<file path="config.mk">
export PLATFORM = asap7
export DESIGN_NAME = ctrl_pipe_bp
export DESIGN_NICKNAME = d
export VERILOG_FILES = /design/src/rtl/ctrl_pkg.sv /design/src/rtl/branch_hist_table.sv /design/src/rtl/ctrl_pipe_bp.sv
export SDC_FILE = /design/constraint.sdc
export NUM_CORES = 1
export LEC_CHECK = 0
export BUFFER_PORTS_ARGS = -buffer_cell BUFx4_ASAP7_75t_R
export CORE_MARGIN = 1
export CORE_UTILIZATION = 52
export CORNER = WC
export CTS_CLUSTER_SIZE = 25
export DETAILED_ROUTE_END_ITERATION = 10
export PLACE_DENSITY_LB_ADDON = 0.3
export SLEW_MARGIN = 20
export SYNTH_ARGS = -nofsm -noshare
export SYNTH_HDL_FRONTEND = slang
export SYNTH_SLANG_ARGS = --single-unit
</file>
<file path="constraint.sdc">
# times in ps, capacitances in fF
create_clock -name clk -period 665 [get_ports clk]
set_input_delay 133 -clock clk [delete_from_list [all_inputs] [get_ports clk]]
set_output_delay 133 -clock clk [all_outputs]
set_load 2 [all_outputs]
</file>
<file path="src/rtl/ctrl_pkg.sv">
// ctrl_pkg: shared constants for the control-path pipeline and branch predictor
package ctrl_pkg;

    localparam logic [3:0] COND_EQ = 4'h0;
    localparam logic [3:0] COND_NE = 4'h1;
    localparam logic [3:0] COND_CS = 4'h2;
    localparam logic [3:0] COND_CC = 4'h3;
    localparam logic [3:0] COND_MI = 4'h4;
    localparam logic [3:0] COND_PL = 4'h5;
    localparam logic [3:0] COND_VS = 4'h6;
    localparam logic [3:0] COND_VC = 4'h7;
    localparam logic [3:0] COND_HI = 4'h8;
    localparam logic [3:0] COND_LS = 4'h9;
    localparam logic [3:0] COND_GE = 4'hA;
    localparam logic [3:0] COND_LT = 4'hB;
    localparam logic [3:0] COND_GT = 4'hC;
    localparam logic [3:0] COND_LE = 4'hD;
    localparam logic [3:0] COND_AL = 4'hE;
    localparam logic [3:0] COND_NV = 4'hF;

    localparam int FLAG_N = 3;
    localparam int FLAG_Z = 2;
    localparam int FLAG_C = 1;
    localparam int FLAG_V = 0;

    localparam logic [1:0] CTR_SNT = 2'd0;
    localparam logic [1:0] CTR_WNT = 2'd1;
    localparam logic [1:0] CTR_WT  = 2'd2;
    localparam logic [1:0] CTR_ST  = 2'd3;

endpackage

</file>
<file path="src/rtl/branch_hist_table.sv">
// branch_hist_table: array of 2-bit saturating counters with combinational read
module branch_hist_table
    import ctrl_pkg::*;
#(
    parameter int         IDX_W    = 4,
    parameter logic [1:0] CTR_INIT = CTR_WNT
) (
    input  logic             clk,
    input  logic             reset,
    input  logic [IDX_W-1:0] rd_idx,
    output logic [1:0]       rd_ctr,
    input  logic             wr_en,
    input  logic [IDX_W-1:0] wr_idx,
    input  logic             taken
);

    logic [1:0] ctr [2**IDX_W];
    logic [1:0] cur;
    logic [1:0] nxt;

    // read sees the stored value only, so a same-cycle update is not bypassed
    assign rd_ctr = ctr[rd_idx];
    assign cur    = ctr[wr_idx];

    // saturating step toward the resolved direction
    always_comb begin
        nxt = taken ? ((cur == CTR_ST) ? CTR_ST : cur + 2'd1)
                    : ((cur == CTR_SNT) ? CTR_SNT : cur - 2'd1);
    end

    // counter storage, cleared to the weakly-not-taken start value on reset
    always_ff @(posedge clk or negedge reset) begin
        if (!reset) begin
            for (int i = 0; i < 2**IDX_W; i++) ctr[i] <= CTR_INIT;
        end else if (wr_en) begin
            ctr[wr_idx] <= nxt;
        end
    end

endmodule

</file>
<file path="src/rtl/ctrl_pipe_bp.sv">
// ctrl_pipe_bp: D->E->M->W control pipeline with condition evaluation and branch prediction
module ctrl_pipe_bp
    import ctrl_pkg::*;
#(
    parameter int         ACW      = 2,
    parameter int         IDX_W    = 4,
    parameter logic [1:0] CTR_INIT = CTR_WNT
) (
    input  logic           clk,
    input  logic           reset,
    input  logic [3:0]     CondD,
    input  logic           PCSrcD,
    input  logic           RegWriteD,
    input  logic           MemtoRegD,
    input  logic           MemWriteD,
    input  logic           BranchD,
    input  logic           ALUSrcD,
    input  logic [ACW-1:0] ALUControlD,
    input  logic [1:0]     FlagWriteD,
    input  logic [31:0]    PCD,
    input  logic [3:0]     ALUFlags,
    input  logic           StallE,
    input  logic           FlushE,
    input  logic           FlushM,
    output logic           PredTakenD,
    output logic           ALUSrcE,
    output logic [ACW-1:0] ALUControlE,
    output logic           MemtoRegE,
    output logic           BranchTakenE,
    output logic           MispredictE,
    output logic [3:0]     FlagsE,
    output logic           RegWriteM,
    output logic           MemWriteM,
    output logic           PCSrcW,
    output logic           RegWriteW,
    output logic           MemtoRegW
);

    logic [IDX_W-1:0] idx_d;
    logic [IDX_W-1:0] idx_e;
    logic [1:0]       rd_ctr;
    logic [3:0]       cond_e;
    logic [1:0]       flagwrite_e;
    logic             pcsrc_e;
    logic             regwrite_e;
    logic             memwrite_e;
    logic             branch_e;
    logic             pred_e;
    logic             cond_ex_e;
    logic             pcsrc_m;
    logic             memtoreg_m;
    logic             unused_bits;

    function automatic logic cond_ex(input logic [3:0] c, input logic [3:0] f);
        logic n, z, cf, v;
        n  = f[FLAG_N];
        z  = f[FLAG_Z];
        cf = f[FLAG_C];
        v  = f[FLAG_V];
        case (c)
            COND_EQ: cond_ex = z;
            COND_NE: cond_ex = !z;
            COND_CS: cond_ex = cf;
            COND_CC: cond_ex = !cf;
            COND_MI: cond_ex = n;
            COND_PL: cond_ex = !n;
            COND_VS: cond_ex = v;
            COND_VC: cond_ex = !v;
            COND_HI: cond_ex = cf && !z;
            COND_LS: cond_ex = !cf || z;
            COND_GE: cond_ex = n == v;
            COND_LT: cond_ex = n != v;
            COND_GT: cond_ex = !z && (n == v);
            COND_LE: cond_ex = z || (n != v);
            COND_AL: cond_ex = 1'b1;
            default: cond_ex = 1'b0;
        endcase
    endfunction

    assign idx_d        = PCD[IDX_W+1:2];
    assign unused_bits  = ^{PCD[31:IDX_W+2], PCD[1:0], rd_ctr[0]};
    assign PredTakenD   = BranchD & rd_ctr[1];
    assign cond_ex_e    = cond_ex(cond_e, FlagsE);
    assign BranchTakenE = branch_e & cond_ex_e;
    assign MispredictE  = branch_e & (cond_ex_e != pred_e);

    branch_hist_table #(.IDX_W(IDX_W), .CTR_INIT(CTR_INIT)) u_bht (
        .clk   (clk),
        .reset (reset),
        .rd_idx(idx_d),
        .rd_ctr(rd_ctr),
        .wr_en (branch_e & ~StallE),
        .wr_idx(idx_e),
        .taken (cond_ex_e)
    );

    // D->E register: flush wins over stall, stall holds the instruction in E
    always_ff @(posedge clk or negedge reset) begin
        if (!reset) begin
            {cond_e, pcsrc_e, regwrite_e, MemtoRegE, memwrite_e, branch_e, ALUSrcE} <= '0;
            {ALUControlE, flagwrite_e, idx_e, pred_e} <= '0;
        end else if (FlushE) begin
            {cond_e, pcsrc_e, regwrite_e, MemtoRegE, memwrite_e, branch_e, ALUSrcE} <= '0;
            {ALUControlE, flagwrite_e, idx_e, pred_e} <= '0;
        end else if (!StallE) begin
            {cond_e, pcsrc_e, regwrite_e, MemtoRegE, memwrite_e, branch_e, ALUSrcE} <=
                {CondD, PCSrcD, RegWriteD, MemtoRegD, MemWriteD, BranchD, ALUSrcD};
            {ALUControlE, flagwrite_e, idx_e, pred_e} <= {ALUControlD, FlagWriteD, idx_d, PredTakenD};
        end
    end

    // NZ and CV halves update independently, only for an executing, non-stalled instruction
    always_ff @(posedge clk or negedge reset) begin
        if (!reset) begin
            FlagsE <= '0;
        end else if (cond_ex_e && !StallE) begin
            if (flagwrite_e[1]) FlagsE[3:2] <= ALUFlags[3:2];
            if (flagwrite_e[0]) FlagsE[1:0] <= ALUFlags[1:0];
        end
    end

    // E->M register: side effects gated by the condition; a stalled E sends a bubble
    always_ff @(posedge clk or negedge reset) begin
        if (!reset) begin
            {pcsrc_m, RegWriteM, memtoreg_m, MemWriteM} <= '0;
        end else if (FlushM || StallE) begin
            {pcsrc_m, RegWriteM, memtoreg_m, MemWriteM} <= '0;
        end else begin
            {pcsrc_m, RegWriteM, memtoreg_m, MemWriteM} <=
                {pcsrc_e & cond_ex_e, regwrite_e & cond_ex_e, MemtoRegE, memwrite_e & cond_ex_e};
        end
    end

    // M->W register: free-running
    always_ff @(posedge clk or negedge reset) begin
        if (!reset) begin
            {PCSrcW, RegWriteW, MemtoRegW} <= '0;
        end else begin
            {PCSrcW, RegWriteW, MemtoRegW} <= {pcsrc_m, RegWriteM, memtoreg_m};
        end
    end

endmodule

</file>
==> summary.txt, run 1 <==
Outcome
  – Status: complete, no violations

Finish
  – N_diodes: 0
  – Layout Cells excl Fill: between 600 and 700
  – Nets: about 590
  – Syn-to-layout area delta: 18.64%
  – Share of cells above drive strength 1: around 40%
  – Fin util: a little under two thirds

Floorplanning
  – Core area: roughly 110 µm²
  – Ports: 71
  – Rows: 38
  – Die Span Y: ~13 µm
  – Die width: 12.53 µm
  – Starting Density: between 50% and 60%
  – Die area: 157.0 µm²

Global route
  – First-pass GRT wire length: roughly 1.9 mm
  – Total global-route track usage: 9.454%
  – Largest net degree at the start of global routing: 63
  – GRT Residual Overflow: 0
  – Vias in the first global route: around 4000

STA
  – Post-route setup slack: approximately 15 ps
  – Hold Vio Cnt, Final: 0
  – Fin. max-slew vios: 0
  – Worst slew pin tran: 194.1 ps
  – Maximum clock frequency: 1539 MHz
  – Period utilization: slightly below 100%
  – Clock Skew: between 8 and 9 ps
  – Final setup fails: 0
  – Max_slew headroom: between 30% and 40%
  – Tmin final: between 600 and 700 ps
  – Setup TNS: 0 ps
  – RSZ-0062 raised after global routing: true

Power
  – Switching share of power: between 30% and 40%
  – Pwr Total: 244.7 µW
  – Seq pwr share: between 30% and 40%
  – Switching pwr: approximately 93 µW
  – Clock power frac: between 20% and 30%
  – Maximum VDD drop: between 1500 and 2000 µV
  – Logic pwr share: 42.3%
  – Total internal power: 151.1 µW
  – Leakage: 0.7333 µW
  – Power Density: about 3600 nW/µm²

Yosys
  – Cells after Synth: ~430
  – Cell taking the most area after synthesis: DFFASRHQNx1
  – Top post-synthesis cells by area: DFFASRHQNx1 (41%), AND2x2 (6.8%), AO21x1 (6.5%)
  – Top-area cell type share of the netlist area: 40.77%
  – Distinct cell type count after synthesis: 36
  – Register area share after synthesis: 40.77%
  – Dominant synthesized flop cell: DFFASRHQNx1
  – Asr flop ratio synth: between 90% and 100%
  – Average cell area after synthesis: roughly 0.13 µm²
  – Yosys reg bits: 62
  – Netlist Area Pre-Place: 57.65 µm²
  – Number of synthesis warnings: 1

Setup path
  – Worst path depth: 7
  – Worst Setup Path Type: register to output port
  – Reg2reg setup slack: around 77 ps
  – Top cell family by delay on the critical path: compound AO/OA/AOI/OAI gates
  – R2r startpoint: idx_e[0]
  – Cell Chain, Critical Path: XNOR2x2 -> OA21x2 -> OA211x2 -> AO221x1 -> OA21x2 -> OA21x2 -> BUFx6f
  – Reg2Reg Depth: 8
  – Critical path arrival: between 500 and 600 ps
  – WP data required: ~530 ps
  – Crit path largest cell delay: between 100 and 150 ps
  – Critical Path Fanout Max: 3
  – CP max stage cell: DFFASRHQNx1
  – Bufs and invs on worst path: 1
  – CP startpoint kind: register
  – CP Capture Type: output port
  – RR Endpoint: u_bht.ctr[13]
  – Most frequent CP cell: OA21x2

Placement
  – Placed cell count: 595
  – DP Worst Slack: approximately 95 ps
  – PortBufs: 42
  – Routability congestion estimate: approximately 0.57
  – Dpl hpwl: a little over 800 µm

CTS
  – Total CTS buffers: 9
  – Longest Clk Path Bufs: 2
  – CTS Sinks: 62
  – Clock Latency Late Sink: ~96 ps
  – Clock slew at reported path FFs: about 51 ps
  – CTS tree: built
  – Htree depth: 3
  – Root Buffer: BUFx2
  – Post-CTS Hold Buffers: 0

Routing
  – Initial DRC Count: 120
  – Via density: about 6.8
  – Total number of vias: 4244
  – Post-route ant nets: 0
  – # DRC: 0
  – Post-Route WL: around 1.2 mm
  – Mean routed wirelength per cell: approximately 1.9 µm
  – Router iterations before antenna repair: 4

Job
  – Number of max-cap violations: 0

Min path
  – Min-Delay Path Class: primary input to async pin
[cells in the final DEF, fill, tap and decap left out, types with 6 or more instances in the layout]
cell,instances
AO22x2,10
INVx1,58
BUFx4,41
TIEHIx1,62
DFFASRHQNx1,62
OA211x2,26
OR4x1,8
OA21x2,30
BUFx2,20
OR3x1,12
AND3x1,19
NAND2x1,37
AND2x2,45
AO22x1,6
NOR2x1,11
AO21x1,43
[sequential cells by signal (all words and copies together), names as in the netlist, 2 cells and up]
name,flops
u_bht.ctr,32
FlagsE,4
cond_e,4
idx_e,4
ALUControlE,2
flagwrite_e,2
[through the flow]
step	cell area, µm²	hold WS [ps]
after floorplan	60.32	67.23
after global placement	65.54	67.93
after detailed placement	65.54	68.36
after CTS	67.32	62.53
after global routing	68.39	18.38
final	68.39	29.96
[cell usage after synthesis (2+ instances only)]
cell	instances
OR2x2	5
XOR2x2	2
AO31x2	2
NOR2x1	11
OR3x1	12
BUFx6f	3
AND2x2	45
OA211x2	26
OR4x1	8
OA21x2	30
INVx1	58
AO22x1	6
AOI22x1	2
AND3x1	20
AO21x1	43
OA22x2	4
AO22x2	10
XNOR2x2	2
AOI21x1	2
BUFx2	17
DFFASRHQNx1	62
AO211x2	5
NAND3x1	2
NAND2x1	37
BUFx3	6
[power groups by stage]
stage	combinational (µW)	clock, µW	sequential (µW)
after floorplan	79.8	0	83.4
after global placement	96.2	0	85.3
after detailed placement	97.2	0	85.3
after CTS	100	58.6	83.1
after global routing	109	61.6	83.8
final	104	58.0	83.2
[how the worst max path moves through the flow]
stage	endpoint	start
2_1_floorplan	BranchTakenE	cond_e[1]
3_3_place_gp	MispredictE	FlagsE[0]
3_5_place_dp	u_bht.ctr[13]	idx_e[0]
4_1_cts	MispredictE	FlagsE[0]
5_1_grt	MispredictE	FlagsE[0]
6_report	MispredictE	FlagsE[0]
[what timing repair did]
item                                    4_1_cts  5_1_grt
setup buffers                                 3        2
pin swaps                                     0        4
endpoints found under the setup margin        1        2
resized for setup                             0        3
[per-layer routing]
metal  vias up  global-route usage [%]  routed length, µm
M1        1614                       -                  -
M2        2308                   22.34                429
M3         279                   18.77                568
M4          43                   2.214                116
M5           0                   3.150                 47
M6           0                       0                  0
M7           -                       0                  0
[worst register-to-register path, stage by stage, from the launching register on]
cell and delay (ps):
DFFASRHQNx1 175, BUFx3 69, NAND2x1 15, OA211x2 54, OR4x1 59, AND4x2 35, BUFx3 63, OA211x2 73
AO22x2 40
[layout make-up]
class / instances / area [µm²]
Tie cell: 62 / 2.712
Fill cell: 563 / 39.09
Clock inverter: 4 / 0.3353
Sequential cell: 62 / 23.50
Tap cell: 76 / 2.216
Timing Repair Buffer: 62 / 6.503
Multi-Input combinational cell: 283 / 29.32
Inverter: 59 / 2.595
Clock buffer: 12 / 1.210
[kinds of logic after synthesis]
family	after synthesis	share of synthesized area, %
AOI/OAI and AO/OA	134	26.81
xor gates and xnor gates	4	1.113
buffers and inverters	85	8.321
DFF	62	40.77
other	1	0.07587
and+or+nand+nor	145	22.91
Note: power is estimated with default switching activity, not from simulation.
==> inputs of run 2 (changes only) <==
- PLACE_DENSITY_LB_ADDON: 0.3 -> 0.1
==> run 2 against run 1 <==
Effect of this change: sequential share of layout area shrank 0.17 points; sequential cell count is the same; global-route usage grew 0.18 points; combinational power grew 4%; clock power grew 4.5%; cell count grew 0.48%; core utilization grew 0.33 points; critical endpoint unchanged; largest cell class unchanged.
==> summary.txt, run 2 (same netlist as run 1, synthesis figures left out) <==
Finish
  – N_diodes: 0 (unchanged)
  – Nets: 597 (+0.51%)
  – Share of cells above drive strength 1: 40.22% (+0.51 points)
  – Fillers: 571 (+1.4%)
  – Most frequent cells in the layout: DFFASRHQNx1 (62), TIEHIx1 (62), INVx1 (58)
  – Layout Cells excl Fill: 623 (+0.48%)
  – Syn-to-layout area delta: 19.25%
  – Max reg flops: 32 (unchanged)
  – Biggest register: u_bht.ctr

Setup path
  – RR Endpoint: u_bht.ctr[29]
  – Worst Setup Path Type: register to output port
  – Critical Path Fanout Max: 3 (unchanged)
  – CP Capture Type: output port
  – CP startpoint kind: register
  – WP data required: 532 ps (about the same)
  – Reg2reg setup slack: 85 ps (+8 ps)
  – R2r startpoint: idx_e[2]
  – Reg2Reg Depth: 7 (-1)
  – Critical path arrival: 523 ps (+6 ps)

Placement
  – PortBufs: 42 (unchanged)
  – Routability congestion estimate: 0.5735 (+0.28%)
  – Dpl hpwl: 813.6 µm (-0.38%)
  – Placed cell count: 591 (-0.67%)

STA
  – Clock Skew: 10.49 ps (+1.530 ps)
  – Fin. max-slew vios: 0 (unchanged)
  – Hold Vio Cnt, Final: 0 (unchanged)
  – Period utilization: 98.61% (+0.91 points)
  – Max_slew headroom: 39.47% (+0.12 points)
  – Fin Hold WS: 34.17 ps (+4.206 ps)
  – Maximum clock frequency: 1525 MHz (-0.92%)
  – Worst slew pin tran: 193.7 ps (-0.3855 ps)
  – Tmin final: 655.8 ps (+6.039 ps)
  – RSZ-0062 raised after global routing: true
  – Final setup fails: 0 (unchanged)

Routing
  – Post-route ant nets: 0 (unchanged)
  – Via density: 6.949 (+1.5%)
  – Post-Route WL: 1.198 mm (+3.3%)
  – # DRC: 0 (unchanged)
  – Mean routed wirelength per cell: 1.923 µm (+2.8%)
  – Total number of vias: 4329 (+2.0%)
  – Router iterations before antenna repair: 4 (unchanged)
  – Initial DRC Count: 61 (-49%)

Floorplanning
  – Die width: 12.53 µm (unchanged)
  – Starting Density: 53.63% (unchanged)
  – Die area: 157.0 µm² (unchanged)
  – Ports: 71 (unchanged)
  – Die Span Y: 12.53 µm (unchanged)
  – Rows: 38 (unchanged)
  – Core area: 107.5 µm² (unchanged)

Power
  – Switching share of power: 38.10% (+0.12 points)
  – Clock power frac: 24.1% (+0.4 points)
  – Total internal power: 154.7 µW (+2.4%)
  – Leakage: 0.7367 µW (+0.46%)
  – Power Density: 3652 nW/µm² (+2.1%)
  – Logic pwr share: 42.9% (+0.6 points)
  – Seq pwr share: 33.0% (-1.0 points)
  – Switching pwr: 95.66 µW (+2.9%)
  – Maximum VDD drop: 1932 µV (+11%)

CTS
  – Clock Latency Late Sink: 99 ps (+3 ps)
  – Clock slew at reported path FFs: 56 ps (+4 ps)
  – CTS Sinks: 62 (unchanged)
  – Longest Clk Path Bufs: 2 (unchanged)
  – Root Buffer: BUFx2
  – Total CTS buffers: 9 (unchanged)
  – CTS tree: built
  – Post-CTS Hold Buffers: 0 (unchanged)
  – Htree depth: 3 (unchanged)

Job
  – Number of max-cap violations: 0 (unchanged)

Global route
  – GRT Residual Overflow: 0 (unchanged)
  – First-pass GRT wire length: 1.884 mm (+0.69%)
  – Largest net degree at the start of global routing: 63 (unchanged)
  – Vias in the first global route: 3879 (-2.1%)
  – Total global-route track usage: 9.634% (+0.18 points)

Min path
  – Min-Delay Path Class: primary input to async pin

Outcome
  – Status: complete, no violations
run 2: cell count changes in the layout (fill, tap and decap cells not counted), sizes merged:
| cell | before | now |
|---|---|---|
| BUF | 74 | 77 |
run 2: power groups by stage:
stage               sequential [µW]  combinational (µW)  clock (µW)
floorplan                      83.4                79.8           0
global placement               84.9                96.4           0
detailed placement             85.0                97.3           0
CTS                            82.7                 103        61.3
global route                   83.5                 113        64.0
finish                         82.8                 108        60.6
run 2: cell type report:
| class | count | area (µm²) | area share [%] |
|---|---|---|---|
| timing repair buffer | 65 | 6.590 | 9.586 |
| tie | 62 | 2.712 | 3.945 |
| multi-input combinational | 283 | 29.55 | 42.99 |
| inverter | 59 | 2.595 | 3.775 |
| clock buffer | 12 | 1.268 | 1.845 |
| tap | 76 | 2.216 | 3.224 |
| clock inverter | 4 | 0.3062 | 0.4454 |
| sequential | 62 | 23.50 | 34.19 |
run 2: worst max-delay path, stage by stage (launching register included):
cell and delay (ps):
DFFASRHQNx1 104, XNOR2x2 68, OA211x2 51, XNOR2x2 52
AND3x4 44, OA21x2 35, OA21x2 39, BUFx6f 28
run 2: per-stage QoR:
| step | setup TNS [ps] | area (µm²) | utilization (%) | total power (µW) | setup slack (ps) |
|---|---|---|---|---|---|
| 6_report | 0 | 68.74 | 63.96 | 251.1 | 9.223 |
| 5_1_grt | -18.35 | 68.74 | 63.96 | 260.1 | -12.60 |
| 4_1_cts | 0 | 67.43 | 62.74 | 247.3 | 0.9050 |
| 3_5_place_dp | 0 | 65.19 | 60.65 | 182.3 | 84.90 |
| 3_3_place_gp | 0 | 65.19 | 60.65 | 181.3 | 87.19 |
| 2_1_floorplan | 0 | 60.32 | - | 163.3 | 118.1 |
run 2: per-layer routing:
layer,GRT usage [%],wire [µm],vias up
M7,0,0,-
M6,0,0,0
M5,2.773,40,0
M4,2.734,116,48
M3,18.57,574,268
M2,23.43,467,2394
M1,-,-,1619
run 2: repair_timing:
action                                  CTS  global route
endpoints found under the setup margin    2             2
resized for setup                         2             4
pin swaps                                 2             7
setup buffers                             7             5
endpoints found under the hold margin     0             0
run 2: worst max path at each step:
| stage | startpoint | endpoint | slack, ps | depth (start not counted) |
|---|---|---|---|---|
| after global routing | FlagsE[3] | MispredictE | -13 | 7 |
| after detailed placement | cond_e[1] | BranchTakenE | 85 | 7 |
| after global placement | cond_e[1] | BranchTakenE | 87 | 7 |
| after CTS | FlagsE[3] | MispredictE | 0.9 | 7 |
| after floorplan | cond_e[1] | BranchTakenE | 118 | 6 |
| final | FlagsE[3] | MispredictE | 9 | 7 |
==> inputs of run 3 (changes only) <==
- ABC_AREA: unset -> 1
- SLEW_MARGIN: 20 -> unset
==> run 3 against run 2 <==
Effect of this change: global-route usage decreased by 0.64 points; critical path depth rose by 2; register-to-register slack got worse by 5 ps; area after synthesis down 4.9%; cell count decreased by 3.0%; wire length fell by 14%; clock power is 18% lower; combinational power up 4%; final area down 4.1%; largest power group unchanged.
==> summary.txt, run 3 <==
Outcome
  – Status: complete, no violations

STA
  – Hold Vio Cnt, Final: 0 (unchanged)
  – Final setup fails: 0 (unchanged)
  – Max_slew headroom: 33.28% (-6.2 points)
  – Period utilization: 97.34% (-1.3 points)
  – Fin. max-slew vios: 0 (unchanged)
  – Clock Skew: 9.953 ps (-0.5409 ps)
  – Maximum clock frequency: 1545 MHz (+1.3%)
  – Fin Hold WS: 60.01 ps (+25.84 ps)
  – Worst slew pin tran: 213.5 ps (+19.82 ps)
  – RSZ-0062 raised after global routing: true
  – Tmin final: 647.3 ps (-8.488 ps)
  – Setup TNS: 0 ps (unchanged)

Yosys
  – Average cell area after synthesis: 0.1357 µm² (+1.4%)
  – Cell taking the most area after synthesis: DFFASRHQNx1
  – Yosys reg bits: 62 (unchanged)
  – Distinct cell type count after synthesis: 25 (-31%)
  – Asr flop ratio synth: 100.0% (unchanged)
  – Synth cell count leaders: INVx1 (68), DFFASRHQNx1 (62), NOR2x1 (62)
  – Register area share after synthesis: 42.87% (+2.1 points)
  – Top-area cell type share of the netlist area: 42.87% (+2.1 points)
  – Top post-synthesis cells by area: DFFASRHQNx1 (43%), NOR2x1 (9.9%), AOI21x1 (9.1%)
  – Number of synthesis warnings: 1 (unchanged)
  – Fraction of synthesized cell area in xor and xnor cells: 0.8777% (-0.24 points)
  – Post-synthesis compound-gate area fraction: 21.49% (-5.3 points)
  – Simple-gate area share of the yosys netlist: 27.10% (+4.2 points)
  – Adder-cell share of the synthesized area: 0% (unchanged)
  – Cell with the most instances after synthesis: INVx1
  – Netlist Area Pre-Place: 54.82 µm² (-4.9%)
  – Largest family of logic cells by synthesized area: simple AND/OR/NAND/NOR gates
  – Dominant synthesized flop cell: DFFASRHQNx1
  – Cells after Synth: 404 (-6.3%)

Global route
  – GRT Residual Overflow: 0 (unchanged)
  – Total global-route track usage: 8.995% (-0.64 points)
  – Largest net degree at the start of global routing: 51 (-19%)
  – First-pass GRT wire length: 1.723 mm (-8.5%)
  – Vias in the first global route: 3586 (-7.6%)

Job
  – Number of max-cap violations: 0 (unchanged)

Setup path
  – CP Capture Type: output port
  – CP startpoint kind: register
  – Worst Setup Path Type: register to output port
  – Reg2reg setup slack: 80 ps (-5 ps)
  – R2r startpoint: idx_e[1]
  – WP data required: 532 ps (about the same)
  – Critical path arrival: 514 ps (-8 ps)
  – Critical Path Start: cond_e[0]
  – Critical Path Fanout Max: 3 (unchanged)

Routing
  – Router iterations before antenna repair: 3 (-1)
  – # DRC: 0 (unchanged)
  – Via density: 6.169 (-11%)
  – Post-route ant nets: 0 (unchanged)
  – Total number of vias: 3726 (-14%)
  – Wire length on M4: 88 µm (-24%)
  – Initial DRC Count: 35 (-43%)
  – M3 wire length: 541 µm (-5.7%)
  – Post-Route WL: 1.034 mm (-14%)
  – M2 wire length: 380 µm (-19%)
  – Mean routed wirelength per cell: 1.712 µm (-11%)

Finish
  – Design area: 65.93 µm² (-4.1%)
  – Max reg flops: 32 (unchanged)
  – Fillers: 588 (+3.0%)
  – Commonest non-fill, non-tap cell in the layout: INVx1
  – Most frequent cells in the layout: INVx1 (65), DFFASRHQNx1 (62), TIEHIx1 (62), NOR2x1 (62), AOI21x1 (43)
  – Fin util: 64.66% (+0.71 points)
  – Nets: 580 (-2.8%)
  – Share of cells above drive strength 1: 22.08% (-18 points)
  – Biggest register: u_bht.ctr
  – N_diodes: 0 (unchanged)
  – Syn-to-layout area delta: 20.27%

Power
  – Maximum VDD drop: 1398 µV (-28%)
  – Pwr Total: 245.4 µW (-2.3%)
  – Leakage: 0.6233 µW (-15%)
  – Power Density: 3721 nW/µm² (+1.9%)

CTS
  – Total CTS buffers: 9 (unchanged)
  – Root Buffer: BUFx2
  – Clock Latency Late Sink: 97 ps (-2 ps)
  – Htree depth: 3 (unchanged)
  – Post-CTS Hold Buffers: 0 (unchanged)
  – CTS tree: built
  – Longest Clk Path Bufs: 2 (unchanged)
  – CTS Sinks: 62 (unchanged)
  – Clock slew at reported path FFs: 54 ps (-2 ps)

Floorplanning
  – Die width: 12.27 µm (-2.1%)
  – Core area: 102.0 µm² (-5.1%)
  – Starting Density: 53.77% (+0.13 points)
  – Die area: 150.5 µm² (-4.1%)
  – Die Span Y: 12.27 µm (-2.1%)
  – Rows: 37 (-2.6%)
  – Ports: 71 (unchanged)

Placement
  – Dpl hpwl: 804.7 µm (-1.1%)
  – PortBufs: 42 (unchanged)
  – Routability congestion estimate: 0.5591 (-2.5%)
  – Placed Area: 63.79 µm² (-2.1%)

Min path
  – Min-Delay Path Class: primary input to async pin
run 3: worst paths after layout:
| check | end | cells past startpoint |
|---|---|---|
| worst max-delay path | BranchTakenE | 9 |
| worst min-delay path | u_bht.ctr[1] | 1 |
| worst max register to register | u_bht.ctr[2] | 11 |
| worst min register to register | MemtoRegW | 1 |
| max in group asynchronous | flagwrite_e[0] | 2 |
| min in group clk | MemtoRegW | 1 |
run 3: final cells by class:
type                       count  area, µm²  share of cell area, %
timing repair buffer          56      5.497                  8.337
clock inverter                 7     0.5978                 0.9067
multi-input combinational    260      27.41                  41.57
clock buffer                   9     0.6561                 0.9951
tap                           74      2.158                  3.273
tie                           62      2.712                  4.113
inverter                      74      3.397                  5.153
sequential                    62      23.50                  35.65
run 3: metrics by stage:
step           worst slack [ps]  cells
2_1_floorplan             141.7    465
3_3_place_gp              82.68    581
3_5_place_dp              77.16    581
4_1_cts                   3.748    602
5_1_grt                  -5.444    604
6_report                  17.71    604
run 3: cells by family after synthesis:
logic type             count (synthesis)
AND/OR/NAND/NOR                      153
AO/OA/AOI/OAI                        104
buffers and inverters                 81
flip-flops                            62
XOR/XNOR                               3
other                                  1
run 3: power breakdown:
| group | internal [µW] | switching (µW) |
|---|---|---|
| combinational | 44.9 | 66.9 |
| clock | 15.0 | 34.5 |
| sequential | 73.6 | 9.82 |
run 3: critical path, stage by stage (launching register included):
cell         delay [ps]
DFFASRHQNx1         126
AND2x2               58
NAND2x1              20
OA21x2               36
AOI21x1              15
NAND2x1              35
NAND2x2              23
BUFx2                34
AND2x2               29
BUFx4                41
run 3: routing by layer:
metal	GRT usage (%)	up-vias	part of all wire [%]
M7	0	-	0
M6	0	0	0
M5	2.364	0	2.3
M4	2.313	30	8.5
M3	19.01	198	52
M2	20.16	2037	37
M1	-	1461	-
run 3: repair_timing:
item / in CTS / in global routing
cloned: 0 / 0
resized for setup: 3 / 7
setup buffers: 5 / 2
setup endpoints to repair: 2 / 2
pin swaps: 2 / 5
